==> src/rtl/hamming_tx_encoder.sv <==
`default_nettype none
// ============================================================================
//  Module      : hamming_tx_encoder
//  Description : Accepts 11-bit payloads over a valid/ready handshake, encodes
//                each into a Hamming(15,11) codeword (with an optional single
//                bit flip for exercising the receive-side checker), presents
//                the word in parallel and then serializes it as a framed line:
//                start bit (0), 15 code bits LSB first, stop bit (1).
//  Revision    : 1.0  initial release
// ----------------------------------------------------------------------------
//  Parameters
//    CLKS_PER_BIT  clock cycles each serial bit is held on tx_line (>= 1)
//  Ports
//    clk         in   1   system clock, rising edge
//    rst         in   1   synchronous active-high reset
//    data_in     in  11   payload to encode
//    in_valid    in   1   payload present
//    in_ready    out  1   block can accept (IDLE and not in reset)
//    inj_en      in   1   flip one codeword bit for this payload
//    inj_pos     in   4   codeword index to flip (0..14); 15 = no flip
//    codeword    out 15   registered encoded word (including injected flip)
//    cw_valid    out  1   one-cycle pulse the cycle after accept
//    tx_line     out  1   serial line, idles high
//    busy        out  1   high while a frame is in flight
//    frame_done  out  1   one-cycle pulse on the first IDLE cycle after a frame
// ============================================================================
module hamming_tx_encoder #(
  parameter int CLKS_PER_BIT = 4
) (
  input  logic        clk,
  input  logic        rst,
  input  logic [10:0] data_in,
  input  logic        in_valid,
  output logic        in_ready,
  input  logic        inj_en,
  input  logic [3:0]  inj_pos,
  output logic [14:0] codeword,
  output logic        cw_valid,
  output logic        tx_line,
  output logic        busy,
  output logic        frame_done
);

  // Bit-period counter is at least one bit wide so CLKS_PER_BIT=1 still
  // produces a legal (always-zero) counter.
  localparam int              CNT_W    = (CLKS_PER_BIT > 1) ? $clog2(CLKS_PER_BIT) : 1;
  localparam logic [CNT_W-1:0] CNT_LAST = CNT_W'(CLKS_PER_BIT - 1);
  localparam logic [CNT_W-1:0] CNT_ONE  = CNT_W'(1);
  localparam logic [3:0]       BIT_LAST = 4'd14;

  // Parity coverage masks over the 15-bit word (index 0 = LSB). Each parity
  // bit sits at Hamming position 2^k, i.e. index 0, 1, 3 and 7.
  localparam logic [14:0] P0_MASK = 15'h5554;  // cw[2,4,6,8,10,12,14]
  localparam logic [14:0] P1_MASK = 15'h6664;  // cw[2,5,6,9,10,13,14]
  localparam logic [14:0] P3_MASK = 15'h7870;  // cw[4,5,6,11,12,13,14]
  localparam logic [14:0] P7_MASK = 15'h7F00;  // cw[8..14]

  localparam logic [1:0] S_IDLE  = 2'd0;
  localparam logic [1:0] S_START = 2'd1;
  localparam logic [1:0] S_DATA  = 2'd2;
  localparam logic [1:0] S_STOP  = 2'd3;

  logic [1:0]       state;
  logic [1:0]       state_next;
  logic [CNT_W-1:0] clk_cnt;
  logic [CNT_W-1:0] clk_cnt_next;
  logic [3:0]       bit_idx;
  logic [3:0]       bit_idx_next;

  logic             accept;
  logic             bit_end;

  logic [14:0]      data_placed;
  logic             p0;
  logic             p1;
  logic             p3;
  logic             p7;
  logic [14:0]      enc_word;
  logic [14:0]      flip_mask;
  logic [14:0]      enc_final;

  logic             tx_next;
  logic             busy_next;
  logic             done_next;

  // --------------------------------------------------------------------------
  // Handshake
  // --------------------------------------------------------------------------
  // Gating with rst makes a reset cycle refuse a simultaneous in_valid.
  assign in_ready = (state == S_IDLE) && !rst;
  assign accept   = in_valid && in_ready;
  assign bit_end  = (clk_cnt == CNT_LAST);

  // --------------------------------------------------------------------------
  // Encoder: place data bits in their non-power-of-two slots, derive parity
  // from the placed word, then apply the optional single-bit flip.
  // --------------------------------------------------------------------------
  always_comb begin
    data_placed = {data_in[6:0], 1'b0, data_in[9:7], 1'b0, data_in[10], 2'b00};
    p0          = ^(data_placed & P0_MASK);
    p1          = ^(data_placed & P1_MASK);
    p3          = ^(data_placed & P3_MASK);
    p7          = ^(data_placed & P7_MASK);
    enc_word    = data_placed | {7'b0, p7, 3'b0, p3, 1'b0, p1, p0};

    // inj_pos = 15 addresses no bit, so it never flips anything.
    flip_mask = '0;
    if (inj_en && (inj_pos != 4'hF)) begin
      flip_mask = 15'd1 << inj_pos;
    end
    enc_final = enc_word ^ flip_mask;
  end

  // --------------------------------------------------------------------------
  // FSM state register
  // --------------------------------------------------------------------------
  always_ff @(posedge clk) begin
    if (rst) begin
      state   <= S_IDLE;
      clk_cnt <= '0;
      bit_idx <= '0;
    end else begin
      state   <= state_next;
      clk_cnt <= clk_cnt_next;
      bit_idx <= bit_idx_next;
    end
  end

  // --------------------------------------------------------------------------
  // FSM next-state logic
  // --------------------------------------------------------------------------
  always_comb begin
    state_next   = state;
    clk_cnt_next = clk_cnt;
    bit_idx_next = bit_idx;
    case (state)
      S_IDLE: begin
        if (accept) begin
          state_next   = S_START;
          clk_cnt_next = '0;
          bit_idx_next = '0;
        end
      end
      S_START: begin
        if (bit_end) begin
          state_next   = S_DATA;
          clk_cnt_next = '0;
          bit_idx_next = '0;
        end else begin
          clk_cnt_next = clk_cnt + CNT_ONE;
        end
      end
      S_DATA: begin
        if (bit_end) begin
          clk_cnt_next = '0;
          if (bit_idx == BIT_LAST) begin
            state_next = S_STOP;
          end else begin
            bit_idx_next = bit_idx + 4'd1;
          end
        end else begin
          clk_cnt_next = clk_cnt + CNT_ONE;
        end
      end
      S_STOP: begin
        if (bit_end) begin
          state_next   = S_IDLE;
          clk_cnt_next = '0;
          bit_idx_next = '0;
        end else begin
          clk_cnt_next = clk_cnt + CNT_ONE;
        end
      end
      default: begin
        state_next   = S_IDLE;
        clk_cnt_next = '0;
        bit_idx_next = '0;
      end
    endcase
  end

  // --------------------------------------------------------------------------
  // FSM output logic
  // --------------------------------------------------------------------------
  // Outputs are decoded from the *next* state and registered below, so the
  // registered tx_line/busy line up with the state register cycle for cycle
  // and tx_line can only move when the state or bit index moves.
  always_comb begin
    tx_next = 1'b1;
    case (state_next)
      S_START: tx_next = 1'b0;
      S_DATA:  tx_next = codeword[bit_idx_next];
      default: tx_next = 1'b1;
    endcase
    busy_next = (state_next != S_IDLE);
    done_next = (state == S_STOP) && (state_next == S_IDLE);
  end

  // --------------------------------------------------------------------------
  // Output and datapath registers
  // --------------------------------------------------------------------------
  // codeword is loaded on the accept edge; DATA is at least one START bit
  // period later, so the serializer always reads the freshly loaded word.
  always_ff @(posedge clk) begin
    if (rst) begin
      codeword   <= '0;
      cw_valid   <= 1'b0;
      tx_line    <= 1'b1;
      busy       <= 1'b0;
      frame_done <= 1'b0;
    end else begin
      cw_valid   <= accept;
      tx_line    <= tx_next;
      busy       <= busy_next;
      frame_done <= done_next;
      if (accept) begin
        codeword <= enc_final;
      end
    end
  end

endmodule
`default_nettype wire

==> config.mk <==
export PLATFORM = asap7
export DESIGN_NAME = hamming_tx_encoder
export DESIGN_NICKNAME = d
export VERILOG_FILES = /design/src/rtl/hamming_tx_encoder.sv
export SDC_FILE = /design/constraint.sdc
export NUM_CORES = 1
export LEC_CHECK = 0
export ABC_AREA = 1
export BUFFER_PORTS_ARGS = -buffer_cell BUFx3_ASAP7_75t_R
export CAP_MARGIN = 10
export CORE_ASPECT_RATIO = 1.4
export CORE_MARGIN = 0.5
export CORE_UTILIZATION = 52
export CORNER = WC
export CTS_CLUSTER_DIAMETER = 40
export DETAILED_ROUTE_END_ITERATION = 10
export PLACE_DENSITY = 0.76
export SLEW_MARGIN = 20
export SYNTH_ARGS = -nofsm -noshare
export SYNTH_HDL_FRONTEND = slang
export SYNTH_SLANG_ARGS = --single-unit
==> constraint.sdc <==
# times in ps, capacitances in fF
create_clock -name clk -period 400 [get_ports clk]
set_clock_uncertainty 20 [all_clocks]
set_input_delay 60 -clock clk [delete_from_list [all_inputs] [get_ports clk]]
set_output_delay 60 -clock clk [all_outputs]
set_load 1 [all_outputs]
==> impl_metrics.json, run 1 <==
{
  "track_usage": 0.0999,
  "core_sq_um": 57.7,
  "cp_num_buf_inv": 1,
  "htree_num_levels": 1,
  "route.detailed.drc": 0,
  "synth_seq_area_share": 0.250,
  "setup_violations": 3,
  "power_leakage_nw": 485,
  "synth_nets": 268,
  "syn_area_sq_um": 31.4,
  "slowest_stage": "DFFHQNx1",
  "cts_root_buffer": "BUFx2",
  "cp.arrival_ps": 490,
  "clock-sinks": 27,
  "period_share": 1.14,
  "ir_drop_mv": 1.36,
  "status": "complete, but fails checks",
  "r2r_slack_ps": -56,
  "crit_path_end_kind": "register",
  "yosysTopAreaCell": "DFFHQNx1",
  "path_class": "reg -> reg",
  "postPlaceCellArea_sq_um": 38.4,
  "worstPathCellList": "NOR2x2 -> NOR2x2 -> OAI21x1 -> OAI21x1 -> INVx4 -> AOI21x1 -> OAI21x1 -> AOI21x1 -> OAI21x1 -> NAND2x2",
  "synth_cell_type_count": 29,
  "slew_violations": 0,
  "die_w_um": 7.57,
  "cts-buffers-inserted": 3,
  "crit_required_ps": 434,
  "fin_area_sq_um": 39.0,
  "timing.hold.ws_ps": 8.54,
  "ioPinCount": 39,
  "grt_overflow": 0,
  "ys_warn_count": 1,
  "place_hpwl_um": 485,
  "ant_nets": 0,
  "grt_max_degree": 22,
  "wl_um": 568,
  "postSynthCellCount": 249,
  "maxCapViolations": 0,
  "relSlewSlack": 0.621,
  "wire_per_inst_um": 1.49,
  "start_util": 0.545,
  "startpoint_type": "register",
  "routed_via_density": 5.85,
  "crit_fanout": 6,
  "die-area_sq_um": 77.2,
  "worst_slack_ps": -55.9,
  "diodes": 0,
  "power_density_nw_per_um2": 4280,
  "violations": "negative setup slack",
  "hold_buffers": 0,
  "nets": 335,
  "die-height_um": 10.2,
  "grt_pass1_wl_um": 967,
  "vias": 2227,
  "min-delay-path-class": "in -> reg",
  "cpPeakStageDelay_ps": 130,
  "worst_slew_pin_slew_ps": 121,
  "crit_family": "compound AO/OA/AOI/OAI gates",
  "drive_gt1_frac": 0.502,
  "ys.flop_type": "DFFHQNx1",
  "power.total_uw": 167,
  "first_global_vias": 2271,
  "gp_congestion": 0.535,
  "num_rows": 33,
  "syn_to_final_growth_pct": 24.1,
  "yosys-top-cells-area": "DFFHQNx1 (25%), XOR2x2 (15%), OAI21x1 (7.4%)",
  "async_flop_share": 0,
  "drtPass1Iterations": 2,
  "report.final.hold_viol_count": 0,
  "detail_route.iter0.violations": 25,
  "maxClockFrequency_mhz": 2190,
  "avgSynthCellArea_sq_um": 0.126,
  "clk_latency_ps": 76,
  "synth_top_area_frac": 0.250,
  "clk_pin_slew_ps": 70,
  "min_period_ps": 456,
  "port_buffers": 38,
  "cpMostUsedCell": "OAI21x1",
  "rsz0062_at_grt": "true",
  "synth-seq-cells": 27,
  "cts_buffer_depth": 2,
  "cts_tree": "built",
  "n_fill_cell": 349
}
-- synth_stat cells, types with 2 or more instances --
cell type  instances
NOR2x2             3
BUFx6f             2
NAND2x1            7
INVx2              5
AOI21x1           14
OR3x1              3
OR4x1              6
AO21x1            16
INVx1             35
NAND3x1            8
XOR2x2            30
XNOR2x2            7
OAI21x1           20
AND5x1             8
DFFHQNx1          27
AND3x1             2
NAND2x2            3
BUFx2              7
OA21x2            19
NOR2x1            13
AND2x2             6
-- tightest hold or removal path: stages --
cell    delay, ps
BUFx3          20
BUFx3          35
NOR2x1         21
-- stage by stage --
stage | util | setup TNS [ps] | setup slack [ps] | std cells
final | 0.676 | -92.5 | -55.9 | 381
after detailed placement | 0.665 | -86.2 | -51.9 | 375
after CTS | 0.673 | -96.1 | -55.9 | 380
after global placement | 0.665 | -74.1 | -45.3 | 375
after floorplan | - | -40.5 | -40.5 | 249
after global routing | 0.676 | -165 | -74.2 | 381
-- cells in the final DEF, fill, tap and decap left out, drive strengths merged --
cell type / instances
XNOR2: 7
BUF: 76
NOR2: 16
DFFHQN: 27
NOR3: 2
AO21: 16
AND5: 8
NAND2: 10
INV: 41
AND3: 3
OAI21: 20
OR3: 3
OA211: 1
AOI21: 14
AO22: 1
OA21: 19
NAND3: 8
XOR2: 30
AND2: 7
OR4: 6
-- state kept, by name, summed over array words and instances, names as in the netlist --
| signal | count |
|---|---|
| cw_valid | 1 |
| bit_idx | 4 |
| tx_line | 1 |
| clk_cnt | 2 |
| frame_done | 1 |
| state | 2 |
| busy | 1 |
| codeword | 15 |
-- timing repair --
action | in CTS | in global routing
setup endpoints to repair | 4 | 6
pin swaps | 11 | 2
resized for setup | 3 | 3
setup buffers | 1 | 1
gates cloned | 0 | 0
-- layer usage --
metal,global-route usage,vias to the layer above,routed length [um]
M1,-,951,-
M2,0.176,1180,174
M3,0.260,79,351
M4,0.0108,17,24
M5,0.0269,0,18
M6,0,0,0
M7,0,-,0
-- cells by family after synthesis --
family | share of synthesized area
flip-flops | 0.250
AO/OA/AOI/OAI | 0.240
AND/OR/NAND/NOR | 0.226
XOR/XNOR | 0.189
buffers and inverters | 0.0946
-- path summary, 6_finish.rpt --
| path | from | end | depth (start not counted) |
|---|---|---|---|
| max | clk_cnt[0] | tx_line | 10 |
| min | rst | state[0] | 3 |
| max reg2reg | clk_cnt[0] | tx_line | 10 |
| min reg2reg | clk_cnt[0] | clk_cnt[0] | 1 |
-- report_power, final --
| group | internal, mW | switching, mW | total [mW] |
|---|---|---|---|
| logic | 0.0401 | 0.0286 | 0.0691 |
| registers | 0.0698 | 0.00198 | 0.0718 |
| clock network | 0.00798 | 0.0180 | 0.0260 |
-- layout make-up --
class / instances / area, sq um / area share
inverter: 41 / 1.94 / 0.0497
multi-input combinational: 171 / 20.7 / 0.531
sequential: 27 / 7.89 / 0.202
tap: 66 / 1.92 / 0.0493
clock buffer: 4 / 0.292 / 0.00747
timing repair buffer: 72 / 6.25 / 0.160
No activity file was read; power rests on OpenSTA's default activity.
==> run 2: changes to the inputs <==
- CORE_UTILIZATION: 52 -> 58
- CTS_CLUSTER_DIAMETER: 40 -> 15
- PLACE_DENSITY: 0.76 -> 0.81
- clock period: 400 -> 520 ps (I/O delays scaled with it)
==> impl_metrics.json, run 2 (synthesized netlist as in run 1, its figures left out) <==
{
  "cts_root_buffer": "BUFx2",
  "start_util": 0.591,
  "grt_overflow": 0,
  "pre_cts_ws_ps": 33.5,
  "startpoint_type": "register",
  "power_density_nw_per_um2": 3480,
  "maxCapViolations": 0,
  "grt_max_degree": 22,
  "cts_setup_buffers": 0,
  "nets": 305,
  "drtPass1Iterations": 2,
  "r2r_slack_ps": 28,
  "slowest_stage": "DFFHQNx1",
  "routed_via_density": 6.07,
  "syn_to_final_growth_pct": 15.0,
  "port_buffers": 38,
  "grt_pass1_wl_um": 857,
  "clk_pin_slew_ps": 71,
  "report.final.hold_viol_count": 0,
  "relSlewSlack": 0.495,
  "track_usage": 0.0979,
  "cpMostUsedCell": "OAI21x1",
  "route.detailed.drc": 0,
  "min_path_cells": 2,
  "register_area_sq_um": 7.87,
  "core_sq_um": 53.2,
  "setup_violations": 0,
  "cpPeakStageDelay_ps": 133,
  "rsz0062_at_grt": "false",
  "worstPathCellList": "NAND2x2 -> AOI21x1 -> OAI21x1 -> NAND2x1 -> NOR2x1 -> OAI21x1 -> AOI21x1 -> OAI21x1 -> NAND2x2",
  "crit_cells": 9,
  "largest_register": "codeword",
  "diodes": 0,
  "num_rows": 32,
  "cts-buffers-inserted": 3,
  "hold_buffers": 0,
  "multi_input_area_sq_um": 20.6,
  "wire_per_inst_um": 1.51,
  "wl_um": 528,
  "final_common_cell": "BUFx3",
  "gp_congestion": 0.522,
  "largest_reg_flops": 15,
  "min-delay-path-class": "in -> reg",
  "crit_path_end_kind": "register",
  "htree_num_levels": 1,
  "ir_drop_mv": 1.04,
  "fin_area_sq_um": 36.2,
  "n_fill_cell": 317,
  "cp.arrival_ps": 535,
  "postCtsResizedCells": 0,
  "worst_slew_pin_slew_ps": 161,
  "die-area_sq_um": 70.1,
  "crit_required_ps": 563,
  "min_period_ps": 492,
  "finalSetupTns_ps": 0,
  "die-height_um": 9.71,
  "worst_slack_ps": 28.0,
  "final_cell_mix": "BUFx3 (38), INVx1 (35), XOR2x2 (30)",
  "crit_family": "compound AO/OA/AOI/OAI gates",
  "place_hpwl_um": 442,
  "status": "completed",
  "power_leakage_nw": 412,
  "slew_violations": 0,
  "ff2ff_path_depth": 9,
  "ant_nets": 0,
  "detail_route.iter0.violations": 16,
  "power.total_uw": 126,
  "vias": 2119,
  "top_regs": "codeword x15, bit_idx x4",
  "postPlaceCellArea_sq_um": 35.9,
  "r2r-start": "state[0]",
  "endpoint": "tx_line",
  "ioPinCount": 39,
  "utilization": 0.680,
  "path_class": "reg -> reg",
  "clk_latency_ps": 76,
  "die_w_um": 7.22,
  "r2r-end": "tx_line",
  "cts_tree": "built",
  "maxClockFrequency_mhz": 2030,
  "first_global_vias": 2048,
  "crit_fanout": 8,
  "drive_gt1_frac": 0.435,
  "period_share": 0.946,
  "cts_buffer_depth": 2,
  "worstSetupStartpoint": "state[0]",
  "clock-sinks": 27,
  "cp_num_buf_inv": 0
}
-- run 2: cell count changes in the layout (fill, tap and decap cells not counted), moves of 2 or more --
cell    before  now
BUFx3       44   38
BUFx6f       5    0
INVx2        7    5
INVx1       33   35
BUFx2       27    8
-- run 2: where the power goes --
group	internal [mW]	leakage, nW	total, mW	switching (mW)
combinational	0.0291	333	0.0500	0.0206
clock	0.00613	3.77	0.0203	0.0141
sequential	0.0536	75.8	0.0554	0.00171
total	0.0888	412	0.126	0.0364
-- run 2: worst register-to-register path: stages (launching register included) --
cell and delay [ps]:
DFFHQNx1 133, NAND2x2 51, AOI21x1 42, OAI21x1 87, NAND2x1 40, NOR2x1 27, OAI21x1 18, AOI21x1 21
OAI21x1 23, NAND2x2 17
-- run 2: metrics by stage --
step | hold WS (ps) | instances
final | 5.55 | 349
after CTS | 6.17 | 349
after detailed placement | 91.2 | 345
after global placement | 91.0 | 345
after global routing | 3.96 | 349
after floorplan | 83.5 | 249
-- run 2: final cells by class --
| type | instances | area share |
|---|---|---|
| Multi-Input combinational cell | 171 | 0.570 |
| Sequential cell | 27 | 0.218 |
| Timing Repair Buffer | 42 | 0.100 |
| Inverter | 41 | 0.0528 |
| Tap cell | 64 | 0.0516 |
| Clock buffer | 4 | 0.00806 |
-- run 2: metal layers --
layer / wire (um) / GRT usage / vias up
M1: - / - / 891
M2: 166 / 0.171 / 1126
M3: 324 / 0.244 / 81
M4: 19 / 0.0142 / 21
M5: 16 / 0.0327 / 0
M6: 0 / 0 / 0
M7: 0 / 0 / -
-- run 2: worst min path at each step --
stage	to	slack, ps	from
6_report	busy	6	rst
2_1_floorplan	busy	83	rst
3_5_place_dp	bit_idx[2]	91	bit_idx[2]
5_1_grt	bit_idx[3]	4	rst
3_3_place_gp	bit_idx[2]	91	bit_idx[2]
4_1_cts	busy	6	rst
==> run 3: changes to the inputs <==
- CORE_UTILIZATION: 58 -> 60
- PLACE_DENSITY: 0.81 -> 0.83
- clock period: 520 -> 570 ps (I/O delays scaled with it)
==> impl_metrics.json, run 3 (synthesized netlist as in run 1, its figures left out) <==
{
  "status": "completed",
  "setup_violations": 0,
  "wire_per_inst_um": 1.48,
  "dp_cells": 341,
  "final_cell_mix": "BUFx3 (38), INVx1 (35), XOR2x2 (30)",
  "clk_pin_slew_ps": 69,
  "power_density_nw_per_um2": 3190,
  "grt_max_degree": 22,
  "grt_overflow": 0,
  "report.final.hold_viol_count": 0,
  "first_global_vias": 2051,
  "crit_required_ps": 606,
  "rsz0062_at_grt": "false",
  "gp_congestion": 0.509,
  "largest_register": "codeword",
  "largest_reg_flops": 15,
  "worst_slack_ps": 74.9,
  "maxCapViolations": 0,
  "clk_latency_ps": 77,
  "place_hpwl_um": 436,
  "vias": 2094,
  "routed_via_density": 6.07,
  "grt_pass1_wl_um": 860,
  "final_cell_count_no_fill": 345,
  "ir_drop_mv": 0.838,
  "cts_root_buffer": "BUFx2",
  "cts_buffer_depth": 2,
  "min-delay-path-class": "in -> reg",
  "port_buffers": 38,
  "min_period_ps": 495,
  "htree_num_levels": 1,
  "route.detailed.drc": 0,
  "final_common_cell": "BUFx3",
  "detail_route.iter0.violations": 26,
  "die_w_um": 7.12,
  "clock-sinks": 27,
  "syn_to_final_growth_pct": 14.3,
  "diodes": 0,
  "wl_um": 512,
  "power_leakage_nw": 409,
  "cts_setup_buffers": 0,
  "postCtsResizedCells": 0,
  "ioPinCount": 39,
  "ant_nets": 0,
  "slew_violations": 0,
  "cp.arrival_ps": 531,
  "die-height_um": 9.57,
  "start_util": 0.621,
  "track_usage": 0.100,
  "drtPass1Iterations": 2,
  "core_sq_um": 50.6,
  "cts_tree": "built",
  "crit_fanout": 8,
  "startpoint_type": "register",
  "finalSetupTns_ps": 0,
  "crit_path_end_kind": "register",
  "cts-buffers-inserted": 3,
  "pre_cts_ws_ps": 82.8,
  "path_class": "reg -> reg",
  "drive_gt1_frac": 0.431,
  "top_regs": "codeword x15, bit_idx x4",
  "relSlewSlack": 0.479,
  "die-area_sq_um": 68.1,
  "hold_buffers": 0,
  "period_share": 0.869,
  "num_rows": 31,
  "worst_slew_pin_slew_ps": 167,
  "nets": 303,
  "maxClockFrequency_mhz": 2020
}
==> run 3: cell count changes in the layout (fill, tap and decap cells not counted), sizes merged <==
cell / previous run / this run
BUF: 46 / 44
==> run 3: cell type report <==
class,count,area (sq um)
well taps,62,1.81
flip-flops and latches,27,7.87
clock buffers,4,0.292
fillers,288,14.7
inverters,41,1.91
multi-input cells,171,20.6
repair buffers,40,3.47
==> run 3: worst paths after layout <==
kind	start	to	slack [ps]	cells past startpoint
worst max-delay path	clk_cnt[0]	tx_line	75	9
worst min-delay path	rst	busy	14	2
worst max register to register	clk_cnt[0]	tx_line	75	9
worst min register to register	bit_idx[2]	bit_idx[2]	91	2
==> run 3: power breakdown <==
group	total [mW]	internal, mW	switching, mW
registers	0.0505	0.0489	0.00153
logic	0.0456	0.0265	0.0187
clock network	0.0186	0.00560	0.0130
==> run 3: layer usage <==
layer,vias up,wire length [um],track usage
M3,73,311,0.251
M2,1114,166,0.178
M4,20,17,0.00752
M7,-,0,0
M5,0,16,0.0375
M1,887,-,-
M6,0,0,0
==> run 3: per-stage QoR <==
| stage | total power, mW | instance area (sq um) | hold WS [ps] | util |
|---|---|---|---|---|
| 3_5_place_dp | 0.0980 | 35.7 | 93.3 | 0.704 |
| 4_1_cts | 0.115 | 36.0 | 13.5 | 0.710 |
| 2_1_floorplan | 0.0872 | 31.4 | 87.6 | - |
| 5_1_grt | 0.118 | 36.0 | 10.0 | 0.710 |
| 6_report | 0.115 | 36.0 | 13.6 | 0.710 |
| 3_3_place_gp | 0.0978 | 35.7 | 92.8 | 0.704 |
==> run 3: critical path: stages (launching register included) <==
cell      delay [ps]
DFFHQNx1         129
NOR2x2            48
NOR2x2            37
OAI21x1           92
NAND2x1           39
NOR2x1            26
OAI21x1           18
AOI21x1           23
OAI21x1           23
NAND2x2           17
